### src/rtl/btn_mod_counter.sv
// btn_mod_counter: modulo up/down counter with prescaled tick, debounced dir/run buttons and parallel load
module btn_db #(
    parameter int DB_LEN = 3
) (
    input  logic clk,
    input  logic reset,
    input  logic btn,
    output logic press
);
    logic [1:0] sync_q, sync_d;
    logic [DB_LEN-1:0] sh_q, sh_d;
    logic clean_q, clean_d, prev_q, prev_d;
    always_comb begin
        sync_d = {sync_q[0], btn};
        sh_d = {sh_q[DB_LEN-2:0], sync_q[1]};
        clean_d = &sh_q ? 1'b1 : ~|sh_q ? 1'b0 : clean_q;
        prev_d = clean_q;
        press = clean_q & ~prev_q;
    end
    always_ff @(posedge clk or posedge reset) begin
        if (reset) begin
            sync_q <= '0;
            sh_q <= '0;
            clean_q <= 1'b0;
            prev_q <= 1'b0;
        end else begin
            sync_q <= sync_d;
            sh_q <= sh_d;
            clean_q <= clean_d;
            prev_q <= prev_d;
        end
    end
endmodule

module btn_mod_counter #(
    parameter int WIDTH = 4,
    parameter int MAX_COUNT = 15,
    parameter int FAST_DIV = 2,
    parameter int SLOW_DIV = 100,
    parameter int DB_LEN = 3
) (
    input  logic             clk,
    input  logic             reset,
    input  logic             speed_sel,
    input  logic             dir_button,
    input  logic             run_button,
    input  logic             load,
    input  logic [WIDTH-1:0] load_value,
    output logic [WIDTH-1:0] count,
    output logic             dir,
    output logic             running,
    output logic             tick,
    output logic             wrap
);
    localparam int MAX_DIV = FAST_DIV > SLOW_DIV ? FAST_DIV : SLOW_DIV;
    localparam int PW = $clog2(MAX_DIV + 1);
    localparam logic [WIDTH-1:0] MAXC = WIDTH'(MAX_COUNT);
    logic [PW-1:0] pre_q, pre_d, div_m1;
    logic [WIDTH-1:0] count_q, count_d;
    logic dir_q, dir_d, running_q, running_d, tick_q, tick_d, wrap_q, wrap_d;
    logic dir_press, run_press, step;
    btn_db #(.DB_LEN(DB_LEN)) u_dir_db (.clk(clk), .reset(reset), .btn(dir_button), .press(dir_press));
    btn_db #(.DB_LEN(DB_LEN)) u_run_db (.clk(clk), .reset(reset), .btn(run_button), .press(run_press));
    // tick_d feeds the counter directly so count moves on the same edge that registers tick
    always_comb begin
        div_m1 = speed_sel ? PW'(FAST_DIV - 1) : PW'(SLOW_DIV - 1);
        tick_d = pre_q >= div_m1;
        pre_d = tick_d ? '0 : pre_q + 1'b1;
        step = tick_d & running_q;
        wrap_d = ~load & step & (dir_q ? count_q == '0 : count_q == MAXC);
        count_d = load ? (load_value > MAXC ? MAXC : load_value)
                : ~step ? count_q
                : dir_q ? (count_q == '0 ? MAXC : count_q - 1'b1)
                : (count_q == MAXC ? '0 : count_q + 1'b1);
        dir_d = dir_q ^ dir_press;
        running_d = running_q ^ run_press;
    end
    always_ff @(posedge clk or posedge reset) begin
        if (reset) begin
            pre_q <= '0;
            count_q <= '0;
            dir_q <= 1'b0;
            running_q <= 1'b1;
            tick_q <= 1'b0;
            wrap_q <= 1'b0;
        end else begin
            pre_q <= pre_d;
            count_q <= count_d;
            dir_q <= dir_d;
            running_q <= running_d;
            tick_q <= tick_d;
            wrap_q <= wrap_d;
        end
    end
    assign count = count_q;
    assign dir = dir_q;
    assign running = running_q;
    assign tick = tick_q;
    assign wrap = wrap_q;
endmodule

### config.mk
export PLATFORM = asap7
export DESIGN_NAME = btn_mod_counter
export DESIGN_NICKNAME = d
export VERILOG_FILES = /design/src/rtl/btn_mod_counter.sv
export SDC_FILE = /design/constraint.sdc
export NUM_CORES = 1
export LEC_CHECK = 0
export BUFFER_PORTS_ARGS = -buffer_cell BUFx4_ASAP7_75t_R
export CAP_MARGIN = 40
export CELL_PAD_IN_SITES_DETAIL_PLACEMENT = 0
export CELL_PAD_IN_SITES_GLOBAL_PLACEMENT = 1
export CORE_UTILIZATION = 30
export CORNER = BC
export CTS_BUF_LIST = BUFx2_ASAP7_75t_R BUFx4_ASAP7_75t_R BUFx8_ASAP7_75t_R
export CTS_CLUSTER_DIAMETER = 25
export DETAILED_ROUTE_END_ITERATION = 10
export GPL_TIMING_DRIVEN = 1
export PLACE_DENSITY = 0.59
export SLEW_MARGIN = 20
export SYNTH_ARGS = -nofsm -noshare
export SYNTH_HDL_FRONTEND = slang
export SYNTH_SLANG_ARGS = --single-unit
export TNS_END_PERCENT = 30
### constraint.sdc
# times in ps, capacitances in fF
create_clock -name clk -period 245 [get_ports clk]
set_clock_uncertainty 10 [all_clocks]
set_input_delay 12.25 -clock clk [delete_from_list [all_inputs] [get_ports clk]]
set_output_delay 12.25 -clock clk [all_outputs]
set_load 0.5 [all_outputs]
# After elaboration in Yosys (flattened, before gate mapping)
# Cells that the tools add are included.
op_classes:
  add_sub_neg: 3
  n_lt_le_gt_ge: 1
  eq_ne: 3
  muxes: 12
  n_bitwise: 10
  n_reduce_logical: 6
op_table:
  columns: ["op", "n"]
  rows:
  - ["$mux 4", 5]
  - ["$mux 7", 2]
  - ["$add 7x1->7 const B", 1]
  - ["$ge 7x7->1", 1]
  - ["$reduce_and 3->1", 2]
  - ["$reduce_or 3->1", 2]
  - ["$and 1x1->1", 5]
  - ["$mux 1", 5]
  - ["$add 4x1->4 const B", 1]
  - ["$eq 4x4->1 const B", 1]
  - ["$logic_not 4->1", 1]
  - ["$ne 2x1->1 const B", 2]
  - ["$sub 4x1->4 const B", 1]
  - ["$not 1->1", 3]
  - ["$reduce_bool 2->1", 1]
  - ["$xor 1x1->1", 2]
word_totals:
  reg_bits: 29
  in_bits: 10
  output_inout_bits: 8

# Depth between registers and ports, before layout
# Gate-level depths: netlist (run 1).
depth:
  ltp_word: 5
  depth_mapped: 6
  depth_no_buf: 6

# By module
# From an unflattened synthesis (run 1), not the netlist that was laid out.
hier_totals:
  cells_unflattened: 116
  hier_area_um2: 18.735
modules_own_cells:
  columns: ["mod", "instances", "cells_each", "area_each_um2"]
  rows:
  - ["btn_mod_counter", 1, 80, 11.999]
  - ["btn_db", 2, 18, 3.368]

# Worst setup path before layout (run 1)
# No wires, ideal clock.
synth_timing:
  path_type: "register -> register"
  start: "register count_q[2] (netlist: count[2])"
  end: "register count_q[3] (netlist: count[3])"
  setup_ps: 5.9
  arrival_time_ps: 168.6
  t_required_ps: 229.1
  setup_slack_ps: 60.4
  stages_incl_launch_ff: 6
  path_buffers: 0
  path_cell_list: "DFFASRHQNx1 > INVx4 > OR4x1 > AND2x2 > OR5x1 > OA211x2"
synth_via:
  elab_chain_cells: 5
  word_cells_on_any_way: 9
  cone_classes: "add/sub (2); eq/ne (1); mux (5); reduce/logical (1)"
synth_lines:
  columns: ["element", "line_no", "rtl"]
  rows:
  - ["start: declaration", "59", "logic [WIDTH-1:0] count_q, count_d;"]
  - ["start signal: assignment", "88", "count_q <= count_d;"]
  - ["$add 4x1->4 (tied with other cells)", "74", ": (count_q == MAXC ? '0 : count_q + 1'b1);"]
  - ["$mux 4 (on tied branches)", "74, 73", null]
  - ["$mux 4 (*)", "73", ": dir_q ? (count_q == '0 ? MAXC : count_q - 1'b1)"]
  - ["$mux 4 (*)", "72", ": ~step ? count_q"]
  - ["$mux 4 (*)", "71", "count_d = load ? (load_value > MAXC ? MAXC : load_value)"]
# Every way passes the cells marked *; elsewhere a longest branch is shown, timed or not. The select of a mux whose other input is x is not followed.
# A chain may end at the register's enable or synchronous reset.

# Final worst setup path (run 1)
# Ends and elaborated chain as after synthesis.

==> flow_summary.yaml, run 1 <==
detailed_routing:
  wire_per_inst_um: 1.243
  first_iter_violations: 6
  drc: 0
  drt-total-wl_um: 292
  drt_first_pass_iters: 2
  antenna_left: 0
  viasPerCell: 5.153
  num_vias: 1211
placed_design:
  post-place-ws_ps: 55.31
  gp_congestion: 0.5740
  dp_hpwl_um: 221.9
  numPortBuffers: 17
synthesis:
  postSynthAreaPerCell_um2: 0.1655
  synth_cells: 113
  ys_ff_latch: 29
  yosys.area.top_type: "DFFASRHQNx1"
  syn-cell-area_um2: 18.71
  yosys_warnings: 1
  synth_area_leaders: "DFFASRHQNx1 59%, INVx1 4.7%, OA221x2 3.7%, XNOR2x2 3.4%, AND3x1 3.3%"
  ys_types: 24
  yosysTopAreaCellShare_pct: 58.77
  yosysSeqAreaShare_pct: 58.77
timing:
  setup_slack_ps: 53.28
  fin_crit_sh_pct: 78.25
  finalSetupTns_ps: 0
  finalHoldViolCount: 0
  tightest_slew_ps: 76.75
  setup_viol: 0
  hold_ws_ps: 3.573
  period_minus_slack_ps: 191.7
  fmax_ghz: 5.216
  slew_headroom_pct: 76.02
  rsz0062_at_grt: "false"
  slew_viol_final: 0
floorplanning:
  core_area_um2: 59.19
  dieArea_um2: 97.93
  dieHeight_um: 9.896
  num_rows: 28
  dieWidth_um: 9.896
  ios: 18
  initial_core_util_pct: 31.60
clocking:
  clockRootBuffer: "BUFx2"
  cts_resized: 0
  clk_pin_slew_ps: 20
  clk_latency_ps: 36
  ctsLongestPathBuffers: 2
  htreeDepth: 2
  clock_sinks: 29
  cts_buffers: 5
  tritoncts: "built"
pwr:
  ir_drop_v: 0.003366
  p_per_area_nw_per_um2: 22670
  p_leak_uw: 0.01066
setup_path:
  worstSetupPathType: "flip-flop to flip-flop"
  r2r-start: "count[2]$_DFFE_PP0P_"
  endpoint_kind: "flip-flop"
  crit_fanout: 5
  crit_required_ps: 267
  cp-start-kind: "flip-flop"
  worstRegToRegCells: 5
  arrival_ps: 214
  r2r_end: "count[3]$_DFFE_PP0P_"
  r2r_slack_ps: 53
min_path:
  hp-class: "primary input to flip-flop"
  hold_depth: 4
  hold_path_end: "count[3]$_DFFE_PP0P_"
  hold_start: "load_value[3]"
final_layout:
  nNetsFinal: 188
  regArea_um2: 10.99
  synthToLayoutAreaGrowth_pct: 32.81
  drive_above_1_share_pct: 36.87
  multi_input_area_um2: 6.488
  n_fill_cell: 303
  antenna_cells: 0
  postLayoutCoreUtil_pct: 41.97
run_status:
  status: "complete, no violations"
global_route:
  grt_pass1_wl_um: 515
  grt_pass1_vias: 1167
  grt_use_total_pct: 4.130
  grt_max_degree: 19
  overflow: 0
run:
  maxCapViolCount: 0
## critical path: stages (launching register included)
cell	delay, ps
DFFASRHQNx1	63
INVx4	7
OR4x1	30
AND2x2	19
OR5x1	31
OA211x2	27
## report_power, final
part / switching [uW] / total (uW) / internal (uW)
clock network: 57.4 / 100 / 42.9
logic: 87.6 / 222 / 135
registers: 47.1 / 241 / 193
## state kept, by name (all words and copies together), names as in the netlist, 2 cells and up
name,cells
pre_q,7
count,4
u_dir_db.sh_q,3
u_run_db.sh_q,3
u_dir_db.sync_q,2
u_run_db.sync_q,2
## through the flow
| stage | cells | total power (uW) | area, um^2 |
|---|---|---|---|
| final | 235 | 563.1 | 24.84 |
| after global routing | 235 | 585.4 | 24.84 |
| after CTS | 235 | 568.2 | 24.84 |
| after detailed placement | 215 | 463.8 | 23.39 |
| after global placement | 215 | 462.0 | 23.39 |
| after floorplan | 141 | 410.0 | 19.93 |
## final cells by class
type	instances	share of cell area, %
clock buffers	8	2.347
inverters	24	4.754
multi-input cells	59	26.12
flip-flops and latches	29	44.25
well taps	56	6.573
tie cells	29	5.106
repair buffers	30	10.86
## layer usage
layer | wire length (um) | global-route usage [%] | share of wire, % | vias up
M5 | 9 | 1.809 | 3.1 | 0
M1 | - | - | - | 468
M3 | 140 | 7.680 | 48 | 51
M2 | 122 | 9.081 | 42 | 679
M7 | 0 | 0 | 0 | -
M6 | 0 | 0 | 0 | 0
M4 | 18 | 1.819 | 6.2 | 13
## synthesized netlist by cell type
| cell type | number |
|---|---|
| AND4x1 | 1 |
| OA221x2 | 3 |
| OAI21x1 | 1 |
| XOR2x2 | 1 |
| OR3x1 | 3 |
| NOR2x1 | 3 |
| INVx1 | 20 |
| XNOR2x2 | 4 |
| AND3x1 | 7 |
| INVx3 | 3 |
| TIEHIx1 | 1 |
| DFFASRHQNx1 | 29 |
| AOI22x1 | 1 |
| NAND2x1 | 7 |
| AO21x1 | 2 |
| NOR3x1 | 1 |
| OA21x2 | 6 |
| OA211x2 | 2 |
| OR4x1 | 4 |
| OR2x2 | 3 |
| AND2x2 | 5 |
| INVx4 | 1 |
| OR5x1 | 2 |
| AOI21x1 | 3 |
## worst max path at each step
stage,from,endpoint,slack (ps),depth (start not counted)
final,count[2]$_DFFE_PP0P_,count[3]$_DFFE_PP0P_,53,5
after global routing,dir$_DFF_PP0_,count[3]$_DFFE_PP0P_,49,5
after CTS,count[2]$_DFFE_PP0P_,count[3]$_DFFE_PP0P_,53,5
after detailed placement,count[2]$_DFFE_PP0P_,count[3]$_DFFE_PP0P_,55,5
after global placement,count[2]$_DFFE_PP0P_,count[3]$_DFFE_PP0P_,57,5
after floorplan,count[2]$_DFFE_PP0P_,count[3]$_DFFE_PP0P_,60,5
## cells by family (layout without fill, tap and decap cells)
kind of cell           after synthesis  count (layout)  synth area share, %
AO/OA/AOI/OAI                       18              18                12.47
flip-flops                          29              29                58.77
other                                1              29               0.2338
AND/OR/NAND/NOR                     36              36                17.93
XOR/XNOR                             5               5                4.287
buffers and inverters               24              62                6.313
## what timing repair did
item / CTS / global route
endpoints found under the setup margin: 0 / 0
hold endpoints to repair: 17 / 0
setup buffers: 0 / 0
hold buffers: 12 / 0
## placed cells by master (no fill, tap or decap), drive strengths merged, types with 4 or more instances in the layout
master,count
AND2,5
BUF,38
OR4,4
OA21,6
AND3,7
TIEHI,29
INV,24
XNOR2,4
NAND2,7
DFFASRHQN,29
Power figures use the tool's default switching activity.
==> inputs of run 2 (changes only) <==
- PLACE_DENSITY: 0.59 -> 0.61
- clock period: 245 -> 171 ps (I/O delays scaled with it)
==> run 2 against run 1 <==
Effect of this change:
- the flow now finishes with violations (negative setup slack)
- register-to-register slack worse by 60 ps
- combinational power up 86%
- critical path depth unchanged
- non-clock buffer count up 21
- sequential cell count unchanged
- first-iteration DRC count unchanged
- final cell count up 8.5%
- setup slack worse by 60 ps
- die area unchanged
- largest power group is now combinational cells
==> flow_summary.yaml, run 2 (synthesized netlist as in run 1, its figures left out) <==
detailed_routing:
  antenna_left: 0
  first_iter_violations: 6
  drc: 0
  num_vias: 1277
  drt_first_pass_iters: 4
  viasPerCell: 5.008
  wire_per_inst_um: 1.227
  drt-total-wl_um: 313
final_layout:
  final_cell_mix: "29 x DFFASRHQNx1, 29 x TIEHIx1, 23 x BUFx2, 20 x INVx1"
  n_fill_cell: 313
  drive_above_1_share_pct: 43.72
  largest_reg_flops: 7
  top_register: "pre_q"
  antenna_cells: 0
  nNetsFinal: 209
  synthToLayoutAreaGrowth_pct: 43.03
  stdcell_count: 255
floorplanning:
  ios: 18
  dieArea_um2: 97.93
  dieHeight_um: 9.896
  core_area_um2: 59.19
  dieWidth_um: 9.896
  initial_core_util_pct: 31.60
  num_rows: 28
setup_path:
  max_stage_delay_ps: 55
  slowest_stage: "DFFASRHQNx1"
  path_cells: "INVx3 -> OR4x1 -> AND2x2 -> OR5x1 -> OA211x2"
  cp-start-kind: "flip-flop"
  endpoint_kind: "flip-flop"
  arrival_ps: 198
  crit_required_ps: 192
  crit_fanout: 4
  worstSetupPathType: "flip-flop to flip-flop"
global_route:
  busiest_layer: "M3"
  grt_pass1_vias: 1229
  grt_use_m3_pct: 8.668
  grt_pass1_wl_um: 532
  grt_use_total_pct: 4.287
  grt_use_m4_pct: 2.315
  grt_use_m2_pct: 8.359
  grt_max_degree: 21
  overflow: 0
timing:
  rsz0062_at_grt: "true"
  fmax_ghz: 5.635
  slew_viol_final: 0
  slew_headroom_pct: 80.69
  finalSetupTns_ps: -15.49
  fin_crit_sh_pct: 103.8
  period_minus_slack_ps: 177.5
  finalHoldViolCount: 0
  setup_slack_ps: -6.452
  setup_viol: 3
  tightest_slew_ps: 61.80
run_status:
  failed_checks: "negative setup slack"
  status: "complete, but fails checks"
pwr:
  p_int_uw: 601.1
  seqPwrFrac_pct: 36.6
  p_sw_share_pct: 32.53
  switching_power_uw: 289.8
  p_leak_uw: 0.01249
  p_per_area_nw_per_um2: 33300
  ir_drop_v: 0.005687
  comb_power_share_pct: 46.2
  clockPowerShare_pct: 17.2
clocking:
  ctsLongestPathBuffers: 2
  clk_pin_slew_ps: 19
  clockRootBuffer: "BUFx2"
  cts_buffers: 5
  clk_latency_ps: 35
  htreeDepth: 2
  tritoncts: "built"
  clock_sinks: 29
placed_design:
  gp_congestion: 0.5792
  numPortBuffers: 17
  dp_hpwl_um: 233.3
  dp.cells: 228
run:
  maxCapViolCount: 0
min_path:
  hp-class: "primary input to async pin"
-- run 2: what timing repair did --
action,4_1_cts,5_1_grt
hold buffers,15,2
setup buffers,3,0
gates resized for setup,0,1
endpoints found under the hold margin,15,2
gates cloned,0,0
pin swaps,3,1
setup endpoints to repair,2,8
-- run 2: metal layers --
metal / wire length [um] / part of all wire [%]
M2: 118 / 38
M3: 156 / 50
M4: 27 / 8.6
M5: 10 / 3.2
M6: 0 / 0
M7: 0 / 0
-- run 2: critical path: cells and delay by family (launching register included) --
| family | cells | cell delay [ps] |
|---|---|---|
| simple gates | 3 | 72 |
| flops | 1 | 55 |
| buf+inv | 1 | 9 |
| compound gates | 1 | 26 |
-- run 2: area by class of cell --
type,instances,area (um^2),area share (%)
multi-input combinational,59,6.605,24.69
clock buffer,7,0.6124,2.289
inverter,24,1.181,4.414
timing repair buffer,51,4.461,16.68
sequential,29,10.99,41.09
tie,29,1.268,4.741
tap,56,1.633,6.104
-- run 2: worst paths after layout --
| check | from | to | depth (start not counted) | slack, ps |
|---|---|---|---|---|
| hold reg to reg | u_run_db.sync_q[1]$_DFF_PP0_ | u_run_db.sh_q[0]$_DFF_PP0_ | 1 | 19 |
| min in group clk | load_value[3] | count[3]$_DFFE_PP0P_ | 4 | 3 |
| setup reg to reg | dir$_DFF_PP0_ | count[3]$_DFFE_PP0P_ | 5 | -6 |
| max in group asynchronous | reset | pre_q[6]$_DFF_PP0_ | 5 | 93 |
| setup / recovery | dir$_DFF_PP0_ | count[3]$_DFFE_PP0P_ | 5 | -6 |
| hold / removal | reset | u_dir_db.sh_q[2]$_DFF_PP0_ | 4 | 3 |
-- run 2: per-stage QoR --
stage	cell area, um^2	hold slack (ps)	utilization [%]	setup slack [ps]	power, uW
floorplan	19.93	-11.42	-	-4.414	587.6
global placement	24.52	4.935	41.43	-4.322	712.2
detailed placement	24.52	4.882	41.43	-6.382	715.9
CTS	26.49	0.06606	44.75	-4.571	891.5
global route	26.75	0.1004	45.20	-9.047	926.7
finish	26.75	2.650	45.20	-6.452	890.9
-- run 2: power groups by stage --
stage | combinational, uW | clock (uW) | sequential (uW)
after floorplan | 243 | 0 | 345
after detailed placement | 380 | 0 | 336
after global placement | 378 | 0 | 334
after CTS | 407 | 158 | 327
after global routing | 429 | 167 | 330
final | 412 | 153 | 326
==> inputs of run 3 (changes only) <==
- REMOVE_ABC_BUFFERS: unset -> 1
- SYNTH_HIERARCHICAL: unset -> 1
- SYNTH_MINIMUM_KEEP_SIZE: unset -> 0
==> run 3 against run 2 <==
Effect of this change:
- the flow still finishes with violations (negative setup slack)
- via count shrank 4.9%
- sequential share of layout area increased by 0.66 points
- hold slack worse by 1.0 ps
- die area rose by 0.12%
- count of clock-buffer cells in the layout is the same
- largest power group unchanged
- first-iteration DRC count is 33% lower
- wire length increased by 0.96%
- utilization decreased by 0.71 points
==> flow_summary.yaml, run 3 <==
timing:
  setup_viol: 4
  fmax_ghz: 5.743
  rsz0062_at_grt: "true"
  finalHoldViolCount: 0
  slew_headroom_pct: 86.19
  period_minus_slack_ps: 174.1
  fin_crit_sh_pct: 101.8
  setup_slack_ps: -3.111
  slew_viol_final: 0
  tightest_slew_ps: 44.20
setup_path:
  cp-start-kind: "flip-flop"
  crit_required_ps: 183
  slowest_stage: "DFFASRHQNx1"
  endpoint_kind: "flip-flop"
  crit_buf_inv: 0
  path_cells: "AND3x1 -> AO21x1 -> AO221x2 -> XNOR2x1 -> AO21x1"
  critical_path_depth: 5
  path_delay_family: "compound AO/OA/AOI/OAI gates"
  worstRegToRegCells: 5
  worstSetupPathType: "flip-flop to flip-flop"
  arrival_ps: 186
  cpMostUsedCell: "AO21x1"
  crit_fanout: 6
  max_stage_delay_ps: 46
synthesis:
  syn-cell-area_um2: 18.74
  async_flop_share_pct: 100.0
  postSynthAreaPerCell_um2: 0.1615
  yosysMostFrequentCell: "DFFASRHQNx1"
  ys.flop_type: "DFFASRHQNx1"
  yosys.area.top_type: "DFFASRHQNx1"
  ys_types: 23
  synth.top_cells.by_count: "29 x DFFASRHQNx1, 22 x INVx1, 9 x AND2x2"
  ys_ff_latch: 29
  synth_area_leaders: "DFFASRHQNx1 59%, INVx1 5.1%, AND2x2 4.2%, OR3x1 3.3%, AND3x1 2.8%"
  synth_cells: 116
  yosys_warnings: 34
  yosysSeqAreaShare_pct: 58.68
  yosysTopAreaCellShare_pct: 58.68
final_layout:
  drive_above_1_share_pct: 42.93
  final_cell_mix: "29 x DFFASRHQNx1, 29 x TIEHIx1, 25 x BUFx2, 22 x INVx1, 17 x BUFx4"
  nNetsFinal: 208
  top_register: "pre_q"
  final_cell_area_um2: 26.33
  postLayoutCoreUtil_pct: 44.48
  synthToLayoutAreaGrowth_pct: 40.55
  largest_reg_flops: 7
  antenna_cells: 0
clocking:
  clock_sinks: 29
  htreeDepth: 2
  tritoncts: "built"
  cts_buffers: 5
  clk_latency_ps: 36
  clockRootBuffer: "BUFx2"
  clk_pin_slew_ps: 20
  ctsLongestPathBuffers: 2
pwr:
  seqPwrFrac_pct: 38.7
  ir_drop_v: 0.004379
  comb_power_share_pct: 41.3
  clockPowerShare_pct: 20.0
  p_int_uw: 535.0
  p_leak_uw: 0.01235
  p_per_area_nw_per_um2: 29410
  p_sw_share_pct: 30.91
  switching_power_uw: 239.4
detailed_routing:
  viasPerCell: 4.780
  num_vias: 1214
  drt-total-wl_um: 316
  drt_first_pass_iters: 2
  wire_per_inst_um: 1.244
  first_iter_violations: 4
  antenna_left: 0
  drc: 0
placed_design:
  gp_congestion: 0.5194
  numPortBuffers: 17
  dp_hpwl_um: 247.3
  post_dp_cell_area_um2: 24.06
global_route:
  grt_pass1_vias: 1233
  overflow: 0
  grt_use_total_pct: 4.415
  grt_max_degree: 15
  grt_pass1_wl_um: 544
floorplanning:
  core_area_um2: 59.19
  dieWidth_um: 9.902
  num_rows: 28
  dieHeight_um: 9.902
  dieArea_um2: 98.05
  ios: 18
  initial_core_util_pct: 31.65
min_path:
  hold_depth: 4
  hp-class: "primary input to flip-flop"
run_status:
  failed_checks: "negative setup slack"
  status: "complete, but fails checks"
run:
  maxCapViolCount: 0
-- run 3: changes by cell type in the layout (fill, tap and decap cells not counted), sizes merged, moves of 2 or more --
cell	before	now
OA221	3	0
OA211	2	0
OR3	3	7
AO221	0	2
NOR2	3	0
AO31	0	2
OR5	2	0
AND2	5	9
AO21	2	6
OR4	4	1
OA21	6	4
-- run 3: final cells by class --
type / instances / area (um^2)
timing repair buffer: 50 / 4.345
multi-input combinational: 59 / 6.401
tie: 29 / 1.268
tap: 56 / 1.633
clock buffer: 7 / 0.6124
inverter: 24 / 1.079
sequential: 29 / 10.99
fill: 298 / 32.86
-- run 3: cell families (layout without fill, tap and decap cells) --
family / Yosys count / in the layout / share of synthesized area [%]
other: 3 / 29 / 0.7004
buffers and inverters: 25 / 81 / 6.537
XOR/XNOR: 6 / 6 / 5.214
AND/OR/NAND/NOR: 33 / 33 / 15.88
AO/OA/AOI/OAI: 20 / 20 / 13.00
flip-flops: 29 / 29 / 58.68
-- run 3: worst paths after layout --
path | startpoint | to | slack, ps
max reg2reg | pre_q[4]$_DFF_PP0_ | count[0]$_DFFE_PP0P_ | -3
max in group asynchronous | reset | dir$_DFF_PP0_ | 123
min in group asynchronous | reset | u_run_db/sync_q[1]$_DFF_PP0_ | 2
min reg2reg | u_dir_db/sync_q[0]$_DFF_PP0_ | u_dir_db/sync_q[1]$_DFF_PP0_ | 21
min | run_button | u_run_db/sync_q[0]$_DFF_PP0_ | 2
max | pre_q[4]$_DFF_PP0_ | count[0]$_DFFE_PP0P_ | -3
-- run 3: worst register-to-register path: cells and delay by family, from the launching register on --
kind	cells	stage delay (ps)
flops	1	46
compound gates	3	66
xor+xnor	1	18
simple gates	1	22
-- run 3: what timing repair did --
action	CTS	global route
hold endpoints to repair	36	1
endpoints found under the setup margin	5	6
setup buffers	3	0
gates resized for setup	1	0
gates cloned	0	0
pin swaps	9	2
hold buffers	18	1
-- run 3: stage by stage --
stage | TNS (ps) | hold WS (ps) | power [uW] | setup WS, ps | cells
after floorplan | -32.38 | -11.42 | 502.8 | -10.98 | 141
after global placement | -29.03 | 4.869 | 599.6 | -9.477 | 225
after detailed placement | -40.77 | 4.848 | 603.0 | -12.08 | 225
after CTS | -9.618 | 0.05897 | 779.4 | -3.153 | 253
after global routing | -29.48 | 0.02758 | 802.3 | -6.957 | 254
final | -10.82 | 1.627 | 774.4 | -3.111 | 254
-- run 3: routing by layer --
layer	track usage [%]	part of all wire [%]	routed length [um]
M2	9.571	43	136
M3	8.445	49	154
M4	1.819	5.1	16
M5	1.895	2.8	9
M6	0	0	0
M7	0	0	0
-- run 3: power groups by stage --
stage                     Sequential (uW)  Combinational (uW)  Clock [uW]
after detailed placement              309                 294           0
final                                 300                 320         155
after global routing                  303                 334         165
after global placement                308                 292           0
after CTS                             301                 321         157
after floorplan                       313                 190           0
